===== src/rtl/fifo_cdc_pkg.sv =====
// rtl/fifo_cdc_pkg.sv - shared Gray/binary helpers and depth constants for the async FIFO controllers
package fifo_cdc_pkg;

  localparam int PTR_MAX_W = 32;

  function automatic int fifo_depth(input int addr_w);
    return 1 << addr_w;
  endfunction

  // Callers zero-extend into PTR_MAX_W bits and cast the result back to their own pointer type.
  function automatic logic [PTR_MAX_W-1:0] bin2gray(input logic [PTR_MAX_W-1:0] b);
    return b ^ (b >> 1);
  endfunction

  function automatic logic [PTR_MAX_W-1:0] gray2bin(input logic [PTR_MAX_W-1:0] g);
    logic [PTR_MAX_W-1:0] b;
    b[PTR_MAX_W-1] = g[PTR_MAX_W-1];
    for (int i = PTR_MAX_W - 2; i >= 0; i--) begin
      b[i] = b[i+1] ^ g[i];
    end
    return b;
  endfunction

endpackage


===== src/rtl/async_fifo_wr_ctrl_if.sv =====
// rtl/async_fifo_wr_ctrl_if.sv - producer/synchroniser-facing signals of the FIFO write controller
interface async_fifo_wr_ctrl_if #(
  parameter int ADDR_W = 3
);
  logic              wr_en;
  logic [ADDR_W:0]   rptr_gray_sync;
  logic              clr_overflow;
  logic              wr_accept;
  logic [ADDR_W-1:0] waddr;
  logic [ADDR_W:0]   wptr_gray;
  logic              full;
  logic              almost_full;
  logic [ADDR_W:0]   wr_level;
  logic              overflow;

  modport master (
    output wr_en, rptr_gray_sync, clr_overflow,
    input  wr_accept, waddr, wptr_gray, full, almost_full, wr_level, overflow
  );

  modport slave (
    input  wr_en, rptr_gray_sync, clr_overflow,
    output wr_accept, waddr, wptr_gray, full, almost_full, wr_level, overflow
  );
endinterface


===== src/rtl/async_fifo_wr_ctrl.sv =====
// rtl/async_fifo_wr_ctrl.sv - write-domain pointer, full/almost_full and level logic of the async FIFO
module async_fifo_wr_ctrl
  import fifo_cdc_pkg::*;
#(
  parameter int ADDR_W    = 3,
  parameter int AF_MARGIN = 1
) (
  input logic                  clk,
  input logic                  rst_n,
  async_fifo_wr_ctrl_if.slave  wif
);

  localparam int DEPTH = fifo_depth(ADDR_W);
  localparam int PW    = ADDR_W + 1;
  localparam logic [PW-1:0] AF_THRESH = PW'(DEPTH - AF_MARGIN);

  logic [PW-1:0] wbin_q, wbin_d;
  logic [PW-1:0] gray_q, gray_d;
  logic [PW-1:0] level_q, level_d;
  logic [PW-1:0] rbin;
  logic          full_q, full_d;
  logic          af_q, af_d;
  logic          ovf_q, ovf_d;
  logic          wr_accept;

  always_comb begin
    wr_accept = wif.wr_en & ~full_q;
    wbin_d    = wbin_q + PW'(wr_accept);
    gray_d    = PW'(bin2gray(PTR_MAX_W'(wbin_d)));
    rbin      = PW'(gray2bin(PTR_MAX_W'(wif.rptr_gray_sync)));
    level_d   = wbin_d - rbin;
    // Full in Gray space: wrap bit and next bit inverted, the rest equal.
    full_d    = (gray_d == {~wif.rptr_gray_sync[ADDR_W:ADDR_W-1],
                            wif.rptr_gray_sync[ADDR_W-2:0]});
    af_d      = (level_d >= AF_THRESH);
    ovf_d     = (wif.wr_en & full_q) | (ovf_q & ~wif.clr_overflow);
  end

  always_ff @(posedge clk or negedge rst_n) begin
    if (!rst_n) begin
      wbin_q  <= '0;
      gray_q  <= '0;
      level_q <= '0;
      full_q  <= 1'b0;
      af_q    <= 1'b0;
      ovf_q   <= 1'b0;
    end else begin
      wbin_q  <= wbin_d;
      gray_q  <= gray_d;
      level_q <= level_d;
      full_q  <= full_d;
      af_q    <= af_d;
      ovf_q   <= ovf_d;
    end
  end

  assign wif.wr_accept   = wr_accept;
  assign wif.waddr       = wbin_q[ADDR_W-1:0];
  assign wif.wptr_gray   = gray_q;
  assign wif.full        = full_q;
  assign wif.almost_full = af_q;
  assign wif.wr_level    = level_q;
  assign wif.overflow    = ovf_q;

endmodule


===== src/flat_wrapper.sv =====
// flat-port wrapper written by rule: the top's interface ports become plain ports
module async_fifo_wr_ctrl_flat import fifo_cdc_pkg::*;
#(
  parameter int ADDR_W    = 3,
  parameter int AF_MARGIN = 1
)
  (clk, rst_n, wif_wr_en, wif_rptr_gray_sync, wif_clr_overflow, wif_wr_accept, wif_waddr, wif_wptr_gray, wif_full, wif_almost_full, wif_wr_level, wif_overflow);
  async_fifo_wr_ctrl_if #(.ADDR_W(ADDR_W)) wif_i ();
  input logic clk;
  input logic rst_n;
  input wire logic [$bits(wif_i.wr_en)-1:0] wif_wr_en;
  input wire logic [$bits(wif_i.rptr_gray_sync)-1:0] wif_rptr_gray_sync;
  input wire logic [$bits(wif_i.clr_overflow)-1:0] wif_clr_overflow;
  output wire logic [$bits(wif_i.wr_accept)-1:0] wif_wr_accept;
  output wire logic [$bits(wif_i.waddr)-1:0] wif_waddr;
  output wire logic [$bits(wif_i.wptr_gray)-1:0] wif_wptr_gray;
  output wire logic [$bits(wif_i.full)-1:0] wif_full;
  output wire logic [$bits(wif_i.almost_full)-1:0] wif_almost_full;
  output wire logic [$bits(wif_i.wr_level)-1:0] wif_wr_level;
  output wire logic [$bits(wif_i.overflow)-1:0] wif_overflow;
  assign wif_i.wr_en = wif_wr_en;
  assign wif_i.rptr_gray_sync = wif_rptr_gray_sync;
  assign wif_i.clr_overflow = wif_clr_overflow;
  assign wif_wr_accept = wif_i.wr_accept;
  assign wif_waddr = wif_i.waddr;
  assign wif_wptr_gray = wif_i.wptr_gray;
  assign wif_full = wif_i.full;
  assign wif_almost_full = wif_i.almost_full;
  assign wif_wr_level = wif_i.wr_level;
  assign wif_overflow = wif_i.overflow;
  async_fifo_wr_ctrl #(.ADDR_W(ADDR_W), .AF_MARGIN(AF_MARGIN)) u_core (.clk(clk), .rst_n(rst_n), .wif(wif_i));
endmodule

===== config.mk =====
export PLATFORM = ihp-sg13g2
export DESIGN_NAME = async_fifo_wr_ctrl_flat
export DESIGN_NICKNAME = d
export VERILOG_FILES = /design/src/rtl/fifo_cdc_pkg.sv /design/src/rtl/async_fifo_wr_ctrl_if.sv /design/src/rtl/async_fifo_wr_ctrl.sv /design/src/flat_wrapper.sv
export SDC_FILE = /design/constraint.sdc
export NUM_CORES = 1
export LEC_CHECK = 0
export BUFFER_PORTS_ARGS = -buffer_cell sg13g2_buf_2
export CORE_AREA = 18 18 81 84
export CTS_BUF_LIST = sg13g2_buf_4 sg13g2_buf_8
export CTS_CLUSTER_SIZE = 6
export DETAILED_ROUTE_END_ITERATION = 7
export DIE_AREA = 0 0 99 102
export PLACE_DENSITY = 0.67
export REMOVE_ABC_BUFFERS = 1
export SLEW_MARGIN = 15
export SYNTH_ARGS = -nofsm -noshare
export SYNTH_HDL_FRONTEND = slang
export SYNTH_SLANG_ARGS = --single-unit

===== constraint.sdc =====
create_clock -name clk -period 1.9 [get_ports clk]
set_input_delay 0.095 -clock clk [delete_from_list [all_inputs] [get_ports clk]]
set_output_delay 0.095 -clock clk [all_outputs]
set_load 0.01 [all_outputs]

==> results of run 1 <==
-- logic make-up after synthesis --
kind of cell,Yosys count,synth area share (%)
AND/OR/NAND/NOR,48,24.1
AO/OA/AOI/OAI,20,12.4
XOR/XNOR,17,13.6
buffers and inverters,17,6.81
flip-flops,14,37.9
multiplexers,4,5.11
-- path summary, 6_finish.rpt --
check,depth (start not counted),slack [ns],endpoint,from
max in group asynchronous,2,1.46,u_core.wif.wr_level[0],rst_n
min in group asynchronous,1,0.15,u_core.wif.wptr_gray[2],rst_n
max reg2reg,8,0.24,u_core.wif.almost_full,u_core.wbin_q[0]
min reg2reg,2,0.30,u_core.wif.overflow,u_core.wif.overflow
max,8,0.24,u_core.wif.almost_full,u_core.wbin_q[0]
min,2,0.12,u_core.wif.wr_level[0],wif_rptr_gray_sync[0]
-- per-stage QoR --
| step | setup slack, ns | cell area, um2 | hold slack [ns] | instances |
|---|---|---|---|---|
| global placement | 0.247 | 1990 | 0.292 | 142 |
| detailed placement | 0.210 | 1990 | 0.291 | 142 |
| global route | 0.0267 | 2060 | 0.130 | 148 |
| CTS | 0.179 | 2030 | 0.126 | 145 |
| floorplan | 0.423 | 1750 | 0.176 | 115 |
| finish | 0.244 | 2060 | 0.123 | 148 |
-- registers in the layout (all words and copies together), names as in the netlist --
register,count
u_core.wbin_q,3
u_core.wif.almost_full,1
u_core.wif.full,1
u_core.wif.overflow,1
u_core.wif.wptr_gray,4
u_core.wif.wr_level,4
-- Yosys cell counts (3+ instances only) --
cell type,instances
sg13g2_and2_1,6
sg13g2_inv_1,11
sg13g2_a21o_1,3
sg13g2_mux2_1,3
sg13g2_a22oi_1,3
sg13g2_o21ai_1,5
sg13g2_nor4_1,3
sg13g2_nand2_1,10
sg13g2_a221oi_1,5
sg13g2_xnor2_1,17
sg13g2_nor3_1,5
sg13g2_dfrbpq_1,14
sg13g2_a21oi_1,4
sg13g2_nor2_1,10
-- report_power, final --
part / switching [uW] / total, uW / internal, uW
clock: 52.2 / 110 / 58.1
combinational: 405 / 755 / 351
sequential: 47.6 / 662 / 615
total: 504 / 1530 / 1020
-- critical path, cell delays in order, from the launching register on --
cell	delay, ns
sg13g2_dfrbpq_1	0.28
sg13g2_nand3b_1	0.25
sg13g2_nor3_1	0.21
sg13g2_xnor2_1	0.24
sg13g2_inv_2	0.11
sg13g2_and2_1	0.10
sg13g2_o21ai_1	0.10
sg13g2_nand3b_1	0.10
sg13g2_a221oi_1	0.13
-- final cells by class --
| type | count | share of cell area (%) |
|---|---|---|
| flip-flops and latches | 14 | 33.4 |
| clock buffers | 3 | 2.12 |
| repair buffers | 30 | 12.5 |
| inverters | 12 | 3.27 |
| multi-input cells | 89 | 48.7 |
-- per-layer routing --
metal   share of wire, %  GRT usage, %  vias to the layer above
Metal5                 0             0                        -
Metal3                42          6.39                       31
Metal2                53          12.1                      380
Metal4               4.9             0                        0
Metal1                 -             -                      477
==> flow_summary.yaml, run 1 <==
grt:
  first_global_vias: 877
  global_route.overflow_total: 0
  pin_count_of_the_biggest_net_entering_global_routing: 9
  groute.usage.overall_pct: 4.48
  antenna_found_initial: 0
  first_pass_grt_wire_length_mm: 5.20
drt:
  avgRoutedWirePerCell_um: 20.7
  drt-initial-drc-count: 75
  drt_pass1_iterations: 4
  detailroute.wirelength.metal4_um: 149
  routed_length_on_metal2_mm: 1.64
  number_of_vias_after_detailed_routing: 888
  metal3_wirelength_mm: 1.28
  postRouteWirelength_mm: 3.07
  count_of_antenna_violating_nets_left_after_detailed_routing: 0
  detail_route.drc_violations: 0
  post_drt_via_cell_ratio: 6.00
power_and_ir_drop:
  power_uw: 1530
  power.static_leakage_uw: 0.134
  powerDensity_nw_per_um2: 743
  vdd_ir_drop_max_uv: 4650
min_path:
  hold_path_class: "in -> reg"
synthesis:
  synth_area_um2: 1810
  ys.flop_type: "sg13g2_dfrbpq_1"
  syn-instance-count: 120
  synth.yosys.seq_area_share_pct: 37.9
  synth_top_cell_area_share_pct: 37.9
  netlist-cell-type-count: 29
  post_synthesis_sequential_element_count: 14
  synth_largest_area_cell: "sg13g2_dfrbpq_1"
  yosysWarnings: 1
  synthesis.area_per_instance_um2: 15.1
  synth_area_leaders: "sg13g2_dfrbpq_1, sg13g2_xnor2_1, sg13g2_a221oi_1"
run_status:
  run_status: "finished clean"
cts:
  clk-insertion-delay-late_ns: 0.17
  cts.hold.buffers_added: 0
  cts.htree.levels: 1
  numCtsBuffers: 3
  clock_path_buffers: 2
  postCtsSetupBuffers: 0
  cts_tree: "built"
  cts_repair_resize_count: 0
  cts.clk_slew.worst_paths_ns: 0.04
  numClockSinks: 14
  clock-root-buffer: "sg13g2_buf_4"
floorplanning:
  taps: 0
  starting_density_of_the_core_pct: 45.2
  placeableCoreArea_um2: 4010
  die_area_um2: 10100
  die_width_um: 99
  die_height_um: 102
  num_io_pins: 23
  placement_rows: 17
critical_path:
  worstSetupPathType: "reg -> reg"
  critPathRequiredTime_ns: 1.93
  worst_setup_path_start_kind: "flip-flop"
  critPathCaptureType: "flip-flop"
  arrival_ns: 1.69
  cp_max_fo: 8
place:
  portBuffers: 22
  detailedPlacementHpwl_mm: 2.47
  place_congestion: 0.454
sta:
  period_needed_ns: 1.66
  fin_skew_ns: 0.00157
  rsz_0062_raised_after_global_routing: "no"
  final_number_of_setup_violating_endpoints: 0
  layout_worst_path_cycle_share_pct: 87.2
  final-max-slew-violation-count: 0
  final_hold_viol_count: 0
  max_fanout_violation_count: 0
  relSlewSlack_pct: 89.0
  worst_slew_pin_slew_ns: 0.277
  final.setup.tns_ns: 0
  clock.fmax_mhz: 604
final_layout:
  layout-area-overhead-vs-synth_pct: 13.5
  layout.filler_cells: 232
  drive_above_1_share_pct: 18.9
  mostFrequentLayoutCells: "sg13g2_buf_2, sg13g2_xnor2_1, sg13g2_dfrbpq_1"
  final_util_pct: 51.3
  multi_input_comb_area_um2: 1000
  mostFrequentLayoutCell: "sg13g2_buf_2"
  final-seq-area_um2: 686
  nets: 158
  antenna_cells_inserted: 0
flow_run:
  maxCapViolCount: 0
Power figures use the tool's default switching activity.
==> run 2: changes to the inputs <==
ABC_AREA = 1   (was default)
PLACE_DENSITY = 0.51   (was 0.67)
==> run 2 against run 1 <==
Compared with the run above:
- combinational power down 38%
- final cell count down 32%
- sequential cell count unchanged
- synthesized area decreased by 32%
- largest power group is now sequential cells
- critical path depth up 3
- clock power about the same
- clock-buffer cell count unchanged
- clock skew grew 0.00083 ns
==> flow_summary.yaml, run 2 <==
critical_path:
  r2r_setup_slack_ns: 0.66
  worst_setup_path_start_kind: "flip-flop"
  ff2ff_path_depth: 11
  cp.buffers_inverters: 0
  timing.critical_path.mode_cell: "sg13g2_nand2_1"
  worst_r2r_endpoint: "u_core.wif.almost_full"
  timing.critical_path.depth: 11
  cp_max_fo: 5
  critPathSlowestCell: "sg13g2_dfrbpq_1"
  critPathCaptureType: "flip-flop"
  timing.critical_path.from: "u_core.wif.full"
  endpoint: "u_core.wif.almost_full"
  crit-reg2reg-launch: "u_core.wif.full"
  critPathRequiredTime_ns: 1.96
  cell_by_cell_trace_of_the_critical_path: "nor2b_2, nand3_1, nand2_1, xnor2_1, nand2_1, nand2_1, nand2_1, nand2_1, nand2_1, nand2_1, nand2_1"
  slowest_delay_ns: 0.20
  cp_top_family: "simple AND/OR/NAND/NOR gates"
  arrival_ns: 1.29
  worstSetupPathType: "reg -> reg"
sta:
  fin_skew_ns: 0.00239
  period_needed_ns: 1.24
  final_number_of_setup_violating_endpoints: 0
  clock.fmax_mhz: 809
  worst_hold_slack_ns: 0.0623
  layout_worst_path_cycle_share_pct: 65.0
  relSlewSlack_pct: 91.0
  final.setup.tns_ns: 0
  final_hold_viol_count: 0
  final-max-slew-violation-count: 0
  max_fanout_violation_count: 0
  rsz_0062_raised_after_global_routing: "no"
  worst_slew_pin_slew_ns: 0.226
place:
  detailedPlacementHpwl_mm: 1.72
  portBuffers: 22
  place_congestion: 0.471
  dp_cells: 98
drt:
  detailroute.wirelength.metal4_um: 0
  count_of_antenna_violating_nets_left_after_detailed_routing: 0
  number_of_vias_after_detailed_routing: 509
  metal3_wirelength_um: 895
  postRouteWirelength_mm: 2.02
  drt_pass1_iterations: 2
  avgRoutedWirePerCell_um: 20.0
  detail_route.drc_violations: 0
  routed_length_on_metal2_mm: 1.12
  post_drt_via_cell_ratio: 5.04
  drt-initial-drc-count: 16
synthesis:
  synth.yosys.seq_area_share_pct: 55.9
  ys.flop_type: "sg13g2_dfrbpq_1"
  synth_top_cell_area_share_pct: 55.9
  synth_area_um2: 1230
  syn-instance-count: 75
  synthesis.area_per_instance_um2: 16.4
  yosysWarnings: 1
  synth_top_cells_by_count: "sg13g2_nand2_1, sg13g2_dfrbpq_1, sg13g2_inv_1"
  post_synthesis_sequential_element_count: 14
  synth_area_leaders: "sg13g2_dfrbpq_1, sg13g2_nand2_1, sg13g2_xnor2_1"
  post-synth-top-count-cell: "sg13g2_nand2_1"
  synth_largest_area_cell: "sg13g2_dfrbpq_1"
  netlist-cell-type-count: 13
cts:
  cts.clk_slew.worst_paths_ns: 0.05
  cts_tree: "built"
  postCtsSetupBuffers: 0
  numCtsBuffers: 3
  clk-insertion-delay-late_ns: 0.17
  clock-root-buffer: "sg13g2_buf_4"
  clock_path_buffers: 2
  cts.htree.levels: 1
  cts_repair_resize_count: 0
  numClockSinks: 14
  cts.hold.buffers_added: 0
power_and_ir_drop:
  power_uw: 1210
  powerDensity_nw_per_um2: 820
  power.static_leakage_uw: 0.163
  vdd_ir_drop_max_uv: 2510
final_layout:
  layout-area-overhead-vs-synth_pct: 20.4
  layout.filler_cells: 270
  antenna_cells_inserted: 0
  mostFrequentLayoutCells: "sg13g2_buf_2, sg13g2_nand2_1, sg13g2_dfrbpq_1"
  drive_above_1_share_pct: 26.7
  mostFrequentLayoutCell: "sg13g2_buf_2"
  stdcell_count: 101
  nets: 111
floorplanning:
  taps: 0
  die_area_um2: 10100
  num_io_pins: 23
  placeableCoreArea_um2: 4010
  die_height_um: 102
  placement_rows: 17
  starting_density_of_the_core_pct: 30.6
  die_width_um: 99
grt:
  antenna_found_initial: 0
  global_route.overflow_total: 0
  pin_count_of_the_biggest_net_entering_global_routing: 9
  first_global_vias: 548
  first_pass_grt_wire_length_mm: 3.47
  groute.usage.overall_pct: 3.19
min_path:
  hold_path_class: "in -> reg"
  min_delay_path_depth: 2
flow_run:
  maxCapViolCount: 0
run_status:
  run_status: "finished clean"
run 2: worst min-delay path by stage:
stage                      from             endpoint
2_1_floorplan  wif_clr_overflow  u_core.wif.overflow
3_3_place_gp   wif_clr_overflow  u_core.wif.overflow
3_5_place_dp   wif_clr_overflow  u_core.wif.overflow
4_1_cts        wif_clr_overflow  u_core.wif.overflow
5_1_grt        wif_clr_overflow  u_core.wif.overflow
6_report       wif_clr_overflow  u_core.wif.overflow
run 2: layout make-up:
cell class | count | area [um2] | share of cell area [%]
clock buffers | 3 | 43.5 | 2.95
inverters | 13 | 70.8 | 4.79
multi-input cells | 48 | 470 | 31.8
flip-flops and latches | 14 | 686 | 46.4
repair buffers | 23 | 207 | 14.0
run 2: cells by family (layout without fill, tap and decap cells):
group | Yosys count | count (layout) | synth area share (%)
compound gates | 3 | 3 | 2.22
xor+xnor | 12 | 12 | 14.2
buf+inv | 13 | 39 | 5.77
flops | 14 | 14 | 55.9
simple gates | 33 | 33 | 21.9
run 2: through the flow:
stage | instance area [um2] | setup slack (ns) | util [%]
2_1_floorplan | 1230 | 0.772 | -
3_3_place_gp | 1430 | 0.659 | 35.7
3_5_place_dp | 1430 | 0.654 | 35.7
4_1_cts | 1480 | 0.652 | 36.8
5_1_grt | 1480 | 0.469 | 36.8
6_report | 1480 | 0.664 | 36.8
run 2: where the power goes:
group	total [uW]	switching (uW)	internal, uW
logic	471	257	214
clock network	113	54.9	58.2
registers	627	30.0	597
run 2: metal layers:
layer   vias up  part of all wire (%)  global-route usage (%)
Metal1      293                     -                       -
Metal5        -                     0                       0
Metal2      216                    56                    8.27
Metal4        0                     0                       0
Metal3        0                    44                    4.83
==> run 3: changes to the inputs <==
ABC_AREA = 0   (was 1)
PLACE_DENSITY = 0.67   (was 0.51)
clock period = 1.2 ns   (was 1.9 ns; I/O delays follow)
==> run 3 against run 2 <==
Compared with the run above:
- the run now ends with setup timing unresolved
- sequential cell count did not move
- final cell count rose by 96%
- clock power rose by 57%
- global-route usage rose by 2.0 points
- first-iteration DRC count rose to 5.1 times the previous value
- die area did not move
- critical path type unchanged
- via count rose by 110%
- sequential power rose by 67%
- largest cell class is now multi-input gates
- register-to-register slack got worse by 0.87 ns
- hold slack improved by 0.043 ns
- critical path depth fell by 1
- power rose by 130%
==> flow_summary.yaml, run 3 (synthesized netlist as in run 1, its figures left out) <==
run_status:
  run_status: "finished with violations"
  violations: "setup timing"
power_and_ir_drop:
  vdd_ir_drop_max_uv: 4670
  powerDensity_nw_per_um2: 1100
  power.static_leakage_uw: 0.106
drt:
  avgRoutedWirePerCell_um: 18.9
  drt-initial-drc-count: 81
  number_of_vias_after_detailed_routing: 1091
  drt_pass1_iterations: 4
  post_drt_via_cell_ratio: 5.51
  highest_metal_layer_with_signal_wires: "Metal4"
  metal3_wirelength_mm: 1.50
  detailroute.wirelength.metal4_um: 99
  postRouteWirelength_mm: 3.75
  routed_length_on_metal2_mm: 2.15
  detail_route.drc_violations: 0
  count_of_antenna_violating_nets_left_after_detailed_routing: 0
critical_path:
  worst_r2r_endpoint: "u_core.wif.almost_full"
  crit-reg2reg-launch: "u_core.wif.full"
  critPathCaptureType: "flip-flop"
  worst_setup_path_start_kind: "flip-flop"
  r2r_setup_slack_ns: -0.20
  endpoint: "u_core.wif.almost_full"
  ff2ff_path_depth: 10
  cp_max_fo: 6
  worstSetupPathType: "reg -> reg"
  arrival_ns: 1.44
  timing.critical_path.from: "u_core.wif.full"
  critPathRequiredTime_ns: 1.24
cts:
  cts.htree.levels: 1
  clock_path_buffers: 2
  numClockSinks: 14
  cts.clk_slew.worst_paths_ns: 0.04
  clk-insertion-delay-late_ns: 0.17
  cts_tree: "built"
  clock-root-buffer: "sg13g2_buf_4"
  numCtsBuffers: 3
  cts.hold.buffers_added: 0
sta:
  period_needed_ns: 1.40
  rsz_0062_raised_after_global_routing: "yes"
  relSlewSlack_pct: 91.1
  final-max-slew-violation-count: 0
  worst_slew_pin_slew_ns: 0.224
  final_critical_path_setup_slack_ns: -0.202
  fin_skew_ns: 0.000994
  clock.fmax_mhz: 713
  layout_worst_path_cycle_share_pct: 117
  final_number_of_setup_violating_endpoints: 4
  max_fanout_violation_count: 0
  worst_hold_slack_ns: 0.105
  final_hold_viol_count: 0
final_layout:
  drive_above_1_share_pct: 21.7
  mostFrequentLayoutCells: "sg13g2_buf_1, sg13g2_buf_2, sg13g2_xnor2_1"
  layout.filler_cells: 224
  layout-area-overhead-vs-synth_pct: 38.5
  antenna_cells_inserted: 0
  final-seq-area_um2: 686
  nets: 208
  final_util_pct: 62.5
  final_cell_area_um2: 2510
  mostFrequentLayoutCell: "sg13g2_buf_1"
  multi_input_comb_area_um2: 1050
  stdcell_count: 198
floorplanning:
  placeableCoreArea_um2: 4010
  starting_density_of_the_core_pct: 45.2
  taps: 0
  die_area_um2: 10100
  num_io_pins: 23
  die_width_um: 99
  placement_rows: 17
  die_height_um: 102
grt:
  first_global_vias: 1054
  global_route.overflow_total: 0
  pin_count_of_the_biggest_net_entering_global_routing: 9
  antenna_found_initial: 0
  first_pass_grt_wire_length_mm: 6.06
  groute.usage.overall_pct: 5.21
place:
  place_congestion: 0.455
  dp_cells: 182
  dp_worst_slack_ns: -0.224
  dpl_cell_area_um2: 2300
  detailedPlacementHpwl_mm: 2.91
  portBuffers: 22
min_path:
  hold_path_class: "in -> reg"
flow_run:
  maxCapViolCount: 0
-- run 3: cell count changes in the layout (fill, tap and decap cells not counted), moves of 5 or more --
cell / delta
sg13g2_nor2_1: +8
sg13g2_a221oi_1: +5
sg13g2_buf_2: +5
sg13g2_buf_1: +50
sg13g2_and2_1: +5
sg13g2_xnor2_1: +7
sg13g2_nand2_1: -10
-- run 3: cell type report --
| type | count | area share [%] |
|---|---|---|
| Multi-Input combinational cell | 89 | 42.0 |
| Sequential cell | 14 | 27.4 |
| Timing Repair Buffer | 80 | 26.0 |
| Inverter | 12 | 2.89 |
| Clock buffer | 3 | 1.74 |
-- run 3: stage by stage --
step,total power [uW],setup TNS (ns)
2_1_floorplan,1870,-0.555
3_3_place_gp,2410,-0.489
3_5_place_dp,2450,-0.604
4_1_cts,2680,-0.526
5_1_grt,2970,-1.08
6_report,2760,-0.623
-- run 3: worst min path at each step --
| stage | startpoint | endpoint | cells after the start |
|---|---|---|---|
| 2_1_floorplan | wif_rptr_gray_sync[2] | u_core.wif.almost_full | 1 |
| 3_5_place_dp | wif_clr_overflow | u_core.wif.overflow | 4 |
| 4_1_cts | wif_clr_overflow | u_core.wif.overflow | 4 |
| 6_report | wif_clr_overflow | u_core.wif.overflow | 4 |
| 5_1_grt | rst_n | u_core.wif.wr_level[2] | 1 |
| 3_3_place_gp | wif_clr_overflow | u_core.wif.overflow | 4 |
-- run 3: repair_timing --
item	CTS	global route
endpoints found under the setup margin	4	4
setup buffers	9	5
resized for setup	7	4
pin swaps	11	5
cloned	0	0
-- run 3: metal layers --
layer	vias to the layer above	GRT usage [%]
Metal1	581	-
Metal2	487	14.4
Metal5	-	0
Metal4	0	0
Metal3	23	7.17
-- run 3: report_power, final --
group          switching (uW)  internal [uW]
clock                    84.6           92.0
sequential               72.5            974
combinational             773            762
total                     931           1830
-- run 3: critical path, cell delays in order (launching register included) --
cell	delay, ns
sg13g2_dfrbpq_1	0.18
sg13g2_nand2b_2	0.16
sg13g2_inv_4	0.05
sg13g2_xnor2_1	0.09
sg13g2_buf_1	0.09
sg13g2_a21oi_2	0.07
sg13g2_mux4_1	0.24
sg13g2_buf_1	0.12
sg13g2_nor4_2	0.04
sg13g2_or3_1	0.15
sg13g2_a221oi_1	0.07
